### config.mk
export PLATFORM = asap7
export DESIGN_NAME = ahsqr_iter_sqrt_flat
export DESIGN_NICKNAME = d
export VERILOG_FILES = /design/src/rtl/ahsqr_pkg.sv /design/src/rtl/ahsqr_if.sv /design/src/rtl/ahsqr_lod.sv /design/src/rtl/ahsqr_iter_sqrt.sv /design/src/flat_wrapper.sv
export SDC_FILE = /design/constraint.sdc
export NUM_CORES = 1
export LEC_CHECK = 0
export BUFFER_PORTS_ARGS = -buffer_cell BUFx2_ASAP7_75t_R
export CORE_MARGIN = 0.5
export CORE_UTILIZATION = 40
export CORNER = TC
export DETAILED_ROUTE_END_ITERATION = 6
export PLACE_DENSITY = 0.7
export SETUP_SLACK_MARGIN = 2.0
export SLEW_MARGIN = 0
export SYNTH_ARGS = -nofsm -noshare
export SYNTH_HDL_FRONTEND = slang
export SYNTH_HIERARCHICAL = 1
export SYNTH_MINIMUM_KEEP_SIZE = 0
export SYNTH_SLANG_ARGS = --single-unit
### constraint.sdc
# times in ps, capacitances in fF
create_clock -name clk -period 500 [get_ports clk]
set_input_delay 25 -clock clk [delete_from_list [all_inputs] [get_ports clk]]
set_output_delay 25 -clock clk [all_outputs]
set_load 0.5 [all_outputs]
### src/rtl/ahsqr_pkg.sv
// Shared types and elaboration helpers for the iterative approximate square-root engine.
package ahsqr_pkg;

   typedef enum logic [1:0] {
      IDLE = 2'd0,
      ITER = 2'd1,
      FIN  = 2'd2,
      DONE = 2'd3
   } state_e;

   // Bits needed to hold values 0..n-1, never narrower than one bit.
   function automatic int unsigned cnt_w(input int unsigned n);
      return (n <= 1) ? 1 : $clog2(n);
   endfunction

   function automatic bit params_ok(input int unsigned w, input int unsigned k);
      return (w >= 4) && (w % 2 == 0) && (k >= 2) && (k % 2 == 0) && (k <= w);
   endfunction

endpackage

### src/rtl/ahsqr_if.sv
// Radicand-in / root-out valid/ready bundle.
interface ahsqr_if #(
   parameter int unsigned WIDTH = 16
);
   logic                   in_valid;
   logic                   in_ready;
   logic [WIDTH-1:0]       in_data;
   logic                   in_exact;
   logic                   out_valid;
   logic                   out_ready;
   logic [WIDTH/2-1:0]     out_data;
   logic                   out_exact;

   modport slave (
      input  in_valid, in_data, in_exact, out_ready,
      output in_ready, out_valid, out_data, out_exact
   );

   modport master (
      output in_valid, in_data, in_exact, out_ready,
      input  in_ready, out_valid, out_data, out_exact
   );
endinterface

### src/rtl/ahsqr_lod.sv
// Combinational leading-one detector: index of the highest set bit plus an all-zero flag.
module ahsqr_lod
   import ahsqr_pkg::*;
#(
   parameter  int unsigned W  = 8,
   localparam int unsigned IW = cnt_w(W)
) (
   input  logic [W-1:0]  vec_i,
   output logic [IW-1:0] idx_o,
   output logic          zero_o
);

   // Ascending scan so the highest set bit wins.
   always_comb begin
      idx_o = '0;
      for (int i = 0; i < int'(W); i++) begin
         if (vec_i[i]) idx_o = IW'(i);
      end
   end

   assign zero_o = ~|vec_i;

endmodule

### src/rtl/ahsqr_iter_sqrt.sv
// Multi-cycle floor-sqrt: restoring engine, one root bit per cycle, with an optional
// leading-one "snip" approximation of the low root bits.
module ahsqr_iter_sqrt
   import ahsqr_pkg::*;
#(
   parameter int unsigned WIDTH = 16,
   parameter int unsigned K     = 8
) (
   input  logic    clk,
   input  logic    rst_n,
   ahsqr_if.slave  bus
);

   localparam int unsigned H  = WIDTH / 2;
   localparam int unsigned KH = K / 2;
   localparam int unsigned L  = (WIDTH - K) / 2;
   localparam int unsigned RW = H + 2;
   localparam int unsigned SW = RW + 2;
   localparam int unsigned CW = cnt_w(H + 1);
   localparam int unsigned MW = cnt_w(WIDTH);
   localparam int unsigned IW = cnt_w(KH);
   localparam logic [WIDTH-1:0] HI_MASK = {WIDTH{1'b1}} << (WIDTH - K);

   if (!params_ok(WIDTH, K)) begin : g_param_err
      $error("ahsqr_iter_sqrt: illegal WIDTH/K combination");
   end

   state_e           state_q, state_d;
   logic             in_ready_q, in_ready_d;
   logic             out_valid_q, out_valid_d;
   logic [H-1:0]     out_data_q, out_data_d;
   logic             out_exact_q, out_exact_d;
   logic             exact_q, exact_d;
   logic [WIDTH-1:0] opnd_q, opnd_d;
   logic [H-1:0]     root_q, root_d;
   logic [RW-1:0]    rem_q, rem_d;
   logic [CW-1:0]    cnt_q, cnt_d;

   logic             accept_c;
   logic [SW-1:0]    ext_c, sub_c, diff_c;
   logic             neg_c;
   logic [H-1:0]     snip_c;

   assign accept_c = (state_q == IDLE) && bus.in_valid;

   // One restoring step on the operand MSB pair; sign of the difference picks the root bit.
   assign ext_c  = {rem_q, opnd_q[WIDTH-1 -: 2]};
   assign sub_c  = SW'({root_q, 2'b01});
   assign diff_c = ext_c - sub_c;
   assign neg_c  = diff_c[SW-1];

   if (L == 0) begin : g_no_snip
      assign snip_c = root_q;
   end else begin : g_snip
      logic [WIDTH-1:0] num_q;
      logic [IW-1:0]    lod_idx;
      logic             lod_zero;
      logic [MW-1:0]    m_c;
      logic [L-1:0]     frac_c;

      always_ff @(posedge clk) begin
         if (!rst_n)        num_q <= '0;
         else if (accept_c) num_q <= {bus.in_data[WIDTH-1 -: K], 1'b0, bus.in_data[WIDTH-K-1:1]};
      end

      ahsqr_lod #(.W(KH)) u_lod (
         .vec_i  (root_q[KH-1:0]),
         .idx_o  (lod_idx),
         .zero_o (lod_zero)
      );

      assign m_c    = MW'(lod_idx) + MW'(L);
      assign frac_c = lod_zero ? '1 : L'(num_q >> m_c);
      assign snip_c = {root_q[KH-1:0], frac_c};
   end

   always_ff @(posedge clk) begin
      if (!rst_n) begin
         state_q     <= IDLE;
         in_ready_q  <= 1'b1;
         out_valid_q <= 1'b0;
         out_data_q  <= '0;
         out_exact_q <= 1'b0;
         exact_q     <= 1'b0;
         opnd_q      <= '0;
         root_q      <= '0;
         rem_q       <= '0;
         cnt_q       <= '0;
      end else begin
         state_q     <= state_d;
         in_ready_q  <= in_ready_d;
         out_valid_q <= out_valid_d;
         out_data_q  <= out_data_d;
         out_exact_q <= out_exact_d;
         exact_q     <= exact_d;
         opnd_q      <= opnd_d;
         root_q      <= root_d;
         rem_q       <= rem_d;
         cnt_q       <= cnt_d;
      end
   end

   always_comb begin
      state_d     = state_q;
      out_valid_d = out_valid_q;
      out_data_d  = out_data_q;
      out_exact_d = out_exact_q;
      exact_d     = exact_q;
      opnd_d      = opnd_q;
      root_d      = root_q;
      rem_d       = rem_q;
      cnt_d       = cnt_q;

      case (state_q)
         IDLE: begin
            if (accept_c) begin
               exact_d = bus.in_exact;
               opnd_d  = bus.in_exact ? bus.in_data : (bus.in_data & HI_MASK);
               root_d  = '0;
               rem_d   = '0;
               cnt_d   = bus.in_exact ? CW'(H) : CW'(KH);
               state_d = ITER;
            end
         end
         ITER: begin
            root_d = {root_q[H-2:0], ~neg_c};
            rem_d  = RW'(neg_c ? ext_c : diff_c);
            opnd_d = opnd_q << 2;
            cnt_d  = cnt_q - CW'(1);
            if (cnt_q == CW'(1)) state_d = FIN;
         end
         FIN: begin
            out_valid_d = 1'b1;
            out_data_d  = exact_q ? root_q : snip_c;
            out_exact_d = exact_q;
            state_d     = DONE;
         end
         DONE: begin
            if (bus.out_ready) begin
               out_valid_d = 1'b0;
               state_d     = IDLE;
            end
         end
         default: state_d = IDLE;
      endcase

      in_ready_d = (state_d == IDLE);
   end

   assign bus.in_ready  = in_ready_q;
   assign bus.out_valid = out_valid_q;
   assign bus.out_data  = out_data_q;
   assign bus.out_exact = out_exact_q;

endmodule
### src/flat_wrapper.sv
// flat-port wrapper written by rule: the top's interface ports become plain ports
module ahsqr_iter_sqrt_flat import ahsqr_pkg::*;
#(
   parameter int unsigned WIDTH = 16,
   parameter int unsigned K     = 8
)
  (clk, rst_n, bus_in_valid, bus_in_data, bus_in_exact, bus_out_ready, bus_in_ready, bus_out_valid, bus_out_data, bus_out_exact);
  ahsqr_if #(.WIDTH(WIDTH)) bus_i ();
  input  logic clk;
  input  logic rst_n;
  input wire logic [$bits(bus_i.in_valid)-1:0] bus_in_valid;
  input wire logic [$bits(bus_i.in_data)-1:0] bus_in_data;
  input wire logic [$bits(bus_i.in_exact)-1:0] bus_in_exact;
  input wire logic [$bits(bus_i.out_ready)-1:0] bus_out_ready;
  output wire logic [$bits(bus_i.in_ready)-1:0] bus_in_ready;
  output wire logic [$bits(bus_i.out_valid)-1:0] bus_out_valid;
  output wire logic [$bits(bus_i.out_data)-1:0] bus_out_data;
  output wire logic [$bits(bus_i.out_exact)-1:0] bus_out_exact;
  assign bus_i.in_valid = bus_in_valid;
  assign bus_i.in_data = bus_in_data;
  assign bus_i.in_exact = bus_in_exact;
  assign bus_i.out_ready = bus_out_ready;
  assign bus_in_ready = bus_i.in_ready;
  assign bus_out_valid = bus_i.out_valid;
  assign bus_out_data = bus_i.out_data;
  assign bus_out_exact = bus_i.out_exact;
  ahsqr_iter_sqrt #(.WIDTH(WIDTH), .K(K)) u_core (.clk(clk), .rst_n(rst_n), .bus(bus_i));
endmodule
==> qor.txt, run 1 <==
CTS hold repair buffers: 9
Placed Cells: 464
Switching part of the total: 35.7%
Crit-path max cell delay: 64 ps
Pre-antenna DRT Iters: 4
RSZ-0062 raised after global routing: no
Antenna Violating Nets Remaining: 0
H-tree Lvls: 3
Cell Int Power: 0.429 mW
Total routed wirelength: 876 um
Initial Utilization: 40.5%
Worst-path maximum fanout: 4
Tmin final: 421 ps
Area growth syn-to-layout: 11.5%
Clk network pwr share: 17.7%
Area leader, netlist: DFFHQNx1
Peak Freq: 2380 MHz
Slew Limit Fails: 0
Num ports: 32
Clk_skew: 3.29 ps
Slew headroom: 48.3%
Cell row count: 40
DR WL M3: 433 um
Top_reg_cell synth: DFFHQNx1
Avg WL per Cell: 1.80 um
CP Capture Type: flop
Critical Path, Cell by Cell: INVx1 > FAx1 > INVx1 > FAx1 > AND2x2 > AO221x1 > OA211x2 > OR3x1 > XNOR2x2 > NOR2x1 > XNOR2x2 > AO32x1
CTS buffer count: 9
GRT Util Overall: 7.98%
CORE AREA: 117 sq um
# clock sinks: 58
Comb pwr share: 53.8%
Register share of total power: 28.4%
Slew @ Worst Pin: 166 ps
Synth warn: 34
Sequential element share of the synthesized area: 35.8%
Largest net degree at the start of global routing: 54
NetSw: 0.238 mW
DRC: 0
Vias in the first global route: 3,165
Final Hold Fails: 0
GRT overflow: 0
First-pass GRT wire length: 1440 um
Status: finished, final reports clean
Vias per Instance: 6.90
Cell Pwr Density: 12,600 nW/um^2
Syn avg cell area: 0.127 sq um
Synth top area cells: DFFHQNx1, OA211x2, AND2x2, AO21x1, NAND2x1
Worst slack, placed: 86.0 ps
Vias: 3,369
Max Cap Viol: 0
Setup tns final: 0 ps
DRT iter0 DRCs: 125
Clock slew at reported path FFs: 21 ps
Latest clock arrival within the worst-skew pair: 61 ps
Die W: 11.9 um
DP Wirelength: 600 um
Net Count, Synth: 396
Lkg Pwr: 46.0 nW
Count of buffers from port buffering: 31
Fillcell total: 573
Library cells used by synthesis: 34
Kind of cell adding the most delay to the critical path: compound AO/OA/AOI/OAI gates
Cell Area, Synth: 47.3 sq um
Min setup slack post-route: 79.3 ps
Die height: 11.9 um
CTS tree: done
Hold/Removal Path Class: input port to flop
Synth top area share: 35.8%
WP buf/inv: 2
Nets@finish: 427
Root Buffer: BUFx4
Die footprint: 141 sq um
Fin cells: 488
Ant. Diodes: 0
PostCTS Resize Cnt: 0
CP required: 555 ps
Layout cell share with drive strength beyond 1: 40.0%
Top post-synthesis cells by count: DFFHQNx1, INVx1, AND2x2
Max rail drop VDD: 0.0153 V
WL M4: 55 um
Synth Instances: 373
WHS: 7.73 ps
Postcts setup bufs: 0
Critical path class: flop to flop
Setup crit start kind: flop
Asr flop ratio synth: 0%
Final setup vio count: 0
Worst Path Arrival: 476 ps
Crit-path slowest cell: DFFHQNx1
WL M2: 369 um
Seq cells post-synth: 58
Placer Congestion: 0.547
Longest Clk Path Bufs: 2
Most numerous cell in the Yosys netlist: DFFHQNx1
Part of the cycle the worst path needs: 84.1%
[cells by family after synthesis]
| logic type | count (synthesis) | share of synthesized area, % |
|---|---|---|
| adder cells (fa/ha/maj) | 4 | 1.42 |
| flip-flops | 58 | 35.8 |
| AO/OA/AOI/OAI | 120 | 29.6 |
| XOR/XNOR | 14 | 4.90 |
| buffers and inverters | 74 | 8.95 |
| AND/OR/NAND/NOR | 103 | 19.4 |
[flip-flops by register name, indices dropped and copies added, names as in the netlist]
register              cells
u_core/bus.in_ready       1
u_core/bus.out_data       8
u_core/bus.out_exact      1
u_core/bus.out_valid      1
u_core/cnt_q              4
u_core/exact_q            1
u_core/g_snip.num_q       6
u_core/opnd_q            16
u_core/rem_q             10
u_core/root_q             8
u_core/state_q            2
[per-stage QoR]
stage / cell area (sq um) / power, mW / util [%]
after floorplan: 47.3 / 0.527 / -
after global placement: 50.2 / 0.547 / 43.0
after detailed placement: 50.2 / 0.551 / 43.0
after CTS: 52.7 / 0.667 / 45.2
after global routing: 52.7 / 0.689 / 45.2
final: 52.7 / 0.666 / 45.2
[worst paths after layout]
kind / start / end / slack [ps] / cells past startpoint
worst max-delay path: u_core/root_q[0] / u_core/rem_q[8] / 79 / 12
worst min-delay path: bus_out_ready / u_core/bus.out_valid / 8 / 4
worst max register to register: u_core/root_q[0] / u_core/rem_q[8] / 79 / 12
worst min register to register: u_core/opnd_q[13] / u_core/opnd_q[15] / 55 / 1
[power by group through the flow]
stage,registers [mW],clock network (mW),logic [mW]
6_report,0.189,0.118,0.359
5_1_grt,0.191,0.123,0.375
4_1_cts,0.189,0.119,0.358
3_5_place_dp,0.195,0,0.356
3_3_place_gp,0.195,0,0.353
2_1_floorplan,0.193,0,0.334
[area by class of cell]
cell class	count	area (sq um)	area share, %
sequential	58	16.9	32.1
multi-input combinational	241	26.1	49.6
inverter	51	2.26	4.29
tap	80	2.33	4.43
clock buffer	15	1.88	3.57
timing repair buffer	43	3.18	6.03
[cell usage in the layout (no fill, tap or decap), drive strengths merged, types with 3 or more instances in the layout]
cell type	n
AO222	6
NAND2	26
INV	51
OA211	31
AOI211	5
NOR2	16
AO21	29
OA21	13
AND3	11
XNOR2	14
AO221	4
OAI22	5
OAI21	4
AO32	15
AOI21	6
DFFHQN	58
BUF	58
OR4	3
AND2	32
OR3	6
OR2	7
[per-layer routing]
layer,up-vias,global-route usage (%),part of all wire [%]
M1,1347,-,-
M2,1840,18.5,42
M3,153,16.2,49
M4,29,1.92,6.3
M5,0,2.28,2.2
M6,0,0,0
M7,-,0,0
[tightest hold or removal path, delay by kind of cell]
kind | cells | cell delay, ps
buf+inv | 2 | 30
compound gates | 2 | 28
Power figures use the tool's default switching activity.
==> run 2, diff against run 1 <==
--- a/config.mk
+++ b/config.mk
@@ -5,12 +5,13 @@
 export SDC_FILE = /design/constraint.sdc
 export NUM_CORES = 1
 export LEC_CHECK = 0
+export ABC_AREA = 1
 export BUFFER_PORTS_ARGS = -buffer_cell BUFx2_ASAP7_75t_R
 export CORE_MARGIN = 0.5
 export CORE_UTILIZATION = 40
 export CORNER = TC
 export DETAILED_ROUTE_END_ITERATION = 6
-export PLACE_DENSITY = 0.7
+export PLACE_DENSITY = 0.72
 export SETUP_SLACK_MARGIN = 2.0
 export SLEW_MARGIN = 0
 export SYNTH_ARGS = -nofsm -noshare
==> constraint.sdc (replaced) <==
# times in ps, capacitances in fF
create_clock -name clk -period 341 [get_ports clk]
set_input_delay 17.05 -clock clk [delete_from_list [all_inputs] [get_ports clk]]
set_output_delay 17.05 -clock clk [all_outputs]
set_load 0.5 [all_outputs]
==> qor.txt, run 2 <==
Status: finished, final reports clean
Latest clock arrival within the worst-skew pair: 61 ps
Area growth syn-to-layout: 12.2%
Synth top area share: 32.7%
Crit Reg-Reg Endpoint: u_core/rem_q[6]
Fin cells: 562
Max Cap Viol: 0
Synth warn: 34
CTS buffer count: 9
Most frequent cells in the layout: INVx1, DFFHQNx1, BUFx2, AOI21x1, AO21x1
Setup tns final: 0 ps
Commonest non-fill, non-tap cell in the layout: INVx1
DP Wirelength: 693 um
Worst Path Arrival: 364 ps
Avg WL per Cell: 1.68 um
Die footprint: 153 sq um
Largest Register: u_core/opnd_q
Die W: 12.4 um
Critical Path, Cell by Cell: INVx2 > FAx1 > INVx1 > FAx1 > AND2x2 > NOR2x1 > XNOR2x2 > AOI21x1 > OAI21x1 > AOI21x1
Area of the multi-input gates: 29.3 sq um
Cell Area, Synth: 51.7 sq um
Net Count, Synth: 445
Worst setup path start: u_core/root_q[0]
GRT Util Overall: 8.04%
CTS tree: done
Tmin final: 316 ps
Placer Congestion: 0.522
Slew Limit Fails: 0
Initial Utilization: 41.4%
Hold/Removal Path Class: input port to flop
Synth Instances: 422
Final Hold Fails: 0
Num ports: 32
Antenna Violating Nets Remaining: 0
Clock slew at reported path FFs: 21 ps
Worst setup endpoint: u_core/rem_q[6]
Ant. Diodes: 0
RSZ-0062 raised after global routing: no
Seq cells post-synth: 58
Lkg Pwr: 50.7 nW
H-tree Lvls: 3
Nets@finish: 499
Total routed wirelength: 946 um
Worst r2r src: u_core/root_q[0]
Placed Cells: 525
Synth top area cells: DFFHQNx1, AOI21x1, AO21x1, INVx1, NAND2x1
Cell Pwr Density: 18,300 nW/um^2
Min setup slack post-route: 25.0 ps
GRT overflow: 0
First-pass GRT wire length: 1590 um
Peak Freq: 3160 MHz
Vias per Instance: 6.60
Die height: 12.4 um
Top_reg_cell synth: DFFHQNx1
Slew @ Worst Pin: 107 ps
DRT iter0 DRCs: 65
Crit-path slowest cell: DFFHQNx1
Crit-path max cell delay: 60 ps
Biggest regs: u_core/opnd_q (16), u_core/rem_q (10)
Longest Clk Path Bufs: 2
Register area: 16.9 sq um
Slew headroom: 66.5%
Root Buffer: BUFx4
Library cells used by synthesis: 30
Most numerous cell in the Yosys netlist: INVx1
Max rail drop VDD: 0.0137 V
Internal reg-to-reg setup slack: 25 ps
Layout cell share with drive strength beyond 1: 32.3%
CP Capture Type: flop
Sequential element share of the synthesized area: 32.7%
Pre-antenna DRT Iters: 3
Max FFs per register: 16
Worst-path maximum fanout: 5
Count of buffers from port buffering: 31
Vias in the first global route: 3,505
CORE AREA: 125 sq um
Top post-synthesis cells by count: INVx1, DFFHQNx1, AOI21x1
Asr flop ratio synth: 0%
Vias: 3,711
Worst slack, placed: 15.3 ps
Area leader, netlist: DFFHQNx1
Largest net degree at the start of global routing: 35
# clock sinks: 58
Clk_skew: 3.56 ps
Syn avg cell area: 0.123 sq um
Setup crit start kind: flop
Fillcell total: 642
Critical path class: flop to flop
DRC: 0
Cell row count: 41
Final setup vio count: 0
Register-to-Register Path Depth: 10
Part of the cycle the worst path needs: 92.7%
CP required: 389 ps
## run 2: routing by layer
layer | up-vias | wire length [um] | GRT usage (%)
M1 | 1517 | - | -
M2 | 2023 | 406 | 19.3
M3 | 154 | 460 | 16.0
M4 | 17 | 65 | 2.08
M5 | 0 | 14 | 1.85
M6 | 0 | 0 | 0
M7 | - | 0 | 0
## run 2: power breakdown
group          switching (mW)  leakage, nW  total [mW]  internal (mW)
registers              0.0289         12.9       0.275          0.246
logic                   0.391         36.1       0.644          0.253
clock network          0.0781         1.71       0.141         0.0633
## run 2: what timing repair did
| item | in CTS | in global routing |
|---|---|---|
| gates resized for setup | 0 | 1 |
| hold buffers | 22 | 0 |
| endpoints found under the setup margin | 0 | 1 |
| setup buffers | 0 | 0 |
| endpoints found under the hold margin | 26 | 0 |
## run 2: per-stage QoR
step | power (mW) | cell area [sq um] | hold slack (ps) | util [%]
floorplan | 0.937 | 51.7 | 27.9 | -
global placement | 0.911 | 54.9 | 46.6 | 43.9
detailed placement | 0.922 | 54.9 | 46.0 | 43.9
CTS | 1.06 | 58.0 | 4.00 | 46.4
global route | 1.10 | 58.0 | 3.18 | 46.4
finish | 1.06 | 58.0 | 5.73 | 46.4
## run 2: worst max-delay path: cells and delay by family (launching register included)
family / cells / cell delay (ps)
compound gates: 3 / 43
xor+xnor: 1 / 37
fa+ha+maj: 2 / 62
buf+inv: 2 / 55
flops: 1 / 60
simple gates: 2 / 46
## run 2: layout make-up
type	count	area share, %
clock inverters	4	0.553
clock buffers	11	1.99
multi-input cells	277	50.5
flip-flops and latches	58	29.2
inverters	64	4.93
well taps	82	4.12
repair buffers	66	8.72
## run 2: cells by family after synthesis
logic type	Yosys count	synth area share (%)
adders and majority gates	2	0.790
xor gates and xnor gates	15	4.65
buffers and inverters	87	10.6
and+or+nand+nor	95	16.7
DFF	58	32.7
AOI/OAI and AO/OA	165	34.5
## run 2: worst min path at each step
stage | startpoint | endpoint | slack [ps] | cells after the start
after global placement | bus_in_data[6] | u_core/g_snip.num_q[5] | 47 | 2
after floorplan | bus_in_data[6] | u_core/g_snip.num_q[5] | 28 | 1
after global routing | bus_in_data[5] | u_core/g_snip.num_q[4] | 3 | 3
after CTS | bus_in_data[5] | u_core/g_snip.num_q[4] | 4 | 3
after detailed placement | bus_in_data[6] | u_core/g_snip.num_q[5] | 46 | 2
final | bus_out_ready | u_core/state_q[0] | 6 | 4
==> run 3, diff against run 2 <==
--- a/config.mk
+++ b/config.mk
@@ -7,11 +7,14 @@
 export LEC_CHECK = 0
 export ABC_AREA = 1
 export BUFFER_PORTS_ARGS = -buffer_cell BUFx2_ASAP7_75t_R
+export CELL_PAD_IN_SITES_DETAIL_PLACEMENT = 0
+export CELL_PAD_IN_SITES_GLOBAL_PLACEMENT = 1
 export CORE_MARGIN = 0.5
 export CORE_UTILIZATION = 40
 export CORNER = TC
+export CTS_BUF_LIST = BUFx16f_ASAP7_75t_R
 export DETAILED_ROUTE_END_ITERATION = 6
-export PLACE_DENSITY = 0.72
+export PLACE_DENSITY = 0.85
 export SETUP_SLACK_MARGIN = 2.0
 export SLEW_MARGIN = 0
 export SYNTH_ARGS = -nofsm -noshare
==> qor.txt, run 3 (same netlist as run 2, synthesis figures left out) <==
Status: finished, final reports clean
Final setup vio count: 0
Slew Limit Fails: 0
Initial Utilization: 41.4%
Commonest non-fill, non-tap cell in the layout: INVx1
CP Capture Type: flop
Total Power: 1.24 mW
CTS buffer count: 9
Avg WL per Cell: 1.75 um
Cell row count: 41
Part of the cycle the worst path needs: 94.0%
Die height: 12.4 um
H-tree Lvls: 3
Root Buffer: BUFx16f
Latest clock arrival within the worst-skew pair: 46 ps
Placed standard-cell area: 55.2 sq um
Biggest regs: u_core/opnd_q (16), u_core/rem_q (10)
Slew @ Worst Pin: 107 ps
GRT overflow: 0
CP required: 369 ps
Clk_skew: 3.60 ps
DRC: 0
GRT Util Overall: 8.17%
Final Hold Fails: 0
Max FFs per register: 16
Ant. Diodes: 0
Placer Congestion: 0.501
Tmin final: 321 ps
CTS hold repair buffers: 2
WL M2: 408 um
Peak Freq: 3120 MHz
Lkg Pwr: 53.5 nW
Most frequent cells in the layout: INVx1, DFFHQNx1, AOI21x1, AO21x1, BUFx2
Slew headroom: 66.4%
CORE AREA: 125 sq um
DR WL M3: 466 um
Total routed wirelength: 956 um
Critical path class: flop to flop
Final instance area: 58.9 sq um
Register area: 16.9 sq um
Crit-path slowest cell: DFFHQNx1
RSZ-0062 raised after global routing: no
Vias: 3,637
WL M4: 57 um
Largest Register: u_core/opnd_q
Fillcell total: 668
Hold/Removal Path Class: input port to flop
# clock sinks: 58
Count of buffers from port buffering: 31
Largest net degree at the start of global routing: 35
Crit-path max cell delay: 53 ps
Postcts setup bufs: 0
Fin cells: 546
Worst hold stages: 3
Setup tns final: 0 ps
PostCTS Resize Cnt: 0
Num ports: 32
DP Wirelength: 697 um
Antenna Violating Nets Remaining: 0
Nets@finish: 483
DRT iter0 DRCs: 46
First-pass GRT wire length: 1590 um
Max rail drop VDD: 0.0158 V
Longest Clk Path Bufs: 2
Area growth syn-to-layout: 13.9%
Cell Pwr Density: 21,100 nW/um^2
Max Cap Viol: 0
Area of the multi-input gates: 29.3 sq um
Critical Path, Cell by Cell: INVx1 > FAx1 > BUFx3 > NAND3x1 > INVx2 > OAI21x1 > NAND2x2 > AOI21x1 > OAI21x1 > AOI21x1
Die W: 12.4 um
Vias per Instance: 6.66
Setup crit start kind: flop
Register-to-Register Path Depth: 10
Placed Cells: 529
Die footprint: 153 sq um
CTS tree: done
Layout cell share with drive strength beyond 1: 29.5%
WHS: 3.73 ps
Vias in the first global route: 3,517
Worst-path maximum fanout: 11
Pre-antenna DRT Iters: 4
Worst Path Arrival: 348 ps
Clock slew at reported path FFs: 10 ps
[run 3: changes by cell type in the layout (fill, tap and decap cells not counted)]
cell	change
BUFx16f	+10
BUFx2	-20
BUFx3	+5
BUFx4	-9
BUFx4f	-2
BUFx6f	-1
INVx1	+2
INVx3	-1
[run 3: area by class of cell]
cell class	count	share of cell area (%)
Inverter	64	4.83
Clock buffer	10	5.45
Multi-Input combinational cell	277	49.8
Clock inverter	5	0.594
Tap cell	82	4.06
Timing Repair Buffer	50	6.61
Sequential cell	58	28.7
[run 3: layer usage]
metal | track usage [%] | vias up | share of wire (%)
M1 | - | 1485 | -
M2 | 19.5 | 1977 | 43
M3 | 16.1 | 145 | 49
M4 | 2.03 | 30 | 6.0
M5 | 2.32 | 0 | 2.5
M6 | 0 | 0 | 0
M7 | 0 | - | 0
[run 3: through the flow]
| stage | setup slack (ps) | util, % |
|---|---|---|
| finish | 20.4 | 47.1 |
| global route | 6.10 | 47.1 |
| CTS | 22.3 | 47.1 |
| detailed placement | 23.3 | 44.2 |
| global placement | 22.8 | 44.2 |
| floorplan | 25.2 | - |
[run 3: path summary, 6_finish.rpt]
kind	from	slack (ps)	end
setup / recovery	u_core/root_q[0]	20	u_core/rem_q[7]
setup reg to reg	u_core/root_q[0]	20	u_core/rem_q[7]
hold reg to reg	u_core/opnd_q[12]	65	u_core/opnd_q[14]
hold / removal	bus_out_ready	4	u_core/bus.out_valid
[run 3: report_power, final]
part / internal (mW) / switching (mW) / leakage (nW) / total, mW
clock network: 0.205 / 0.0997 / 5.47 / 0.305
logic: 0.263 / 0.394 / 35.1 / 0.658
registers: 0.250 / 0.0275 / 12.9 / 0.278
[run 3: critical path, delay by kind of cell, from the launching register on]
kind	cells	cell delay (ps)
AO/OA/AOI/OAI	4	78
flip-flops	1	53
buffers and inverters	3	75
AND/OR/NAND/NOR	2	62
adder cells (fa/ha/maj)	1	31
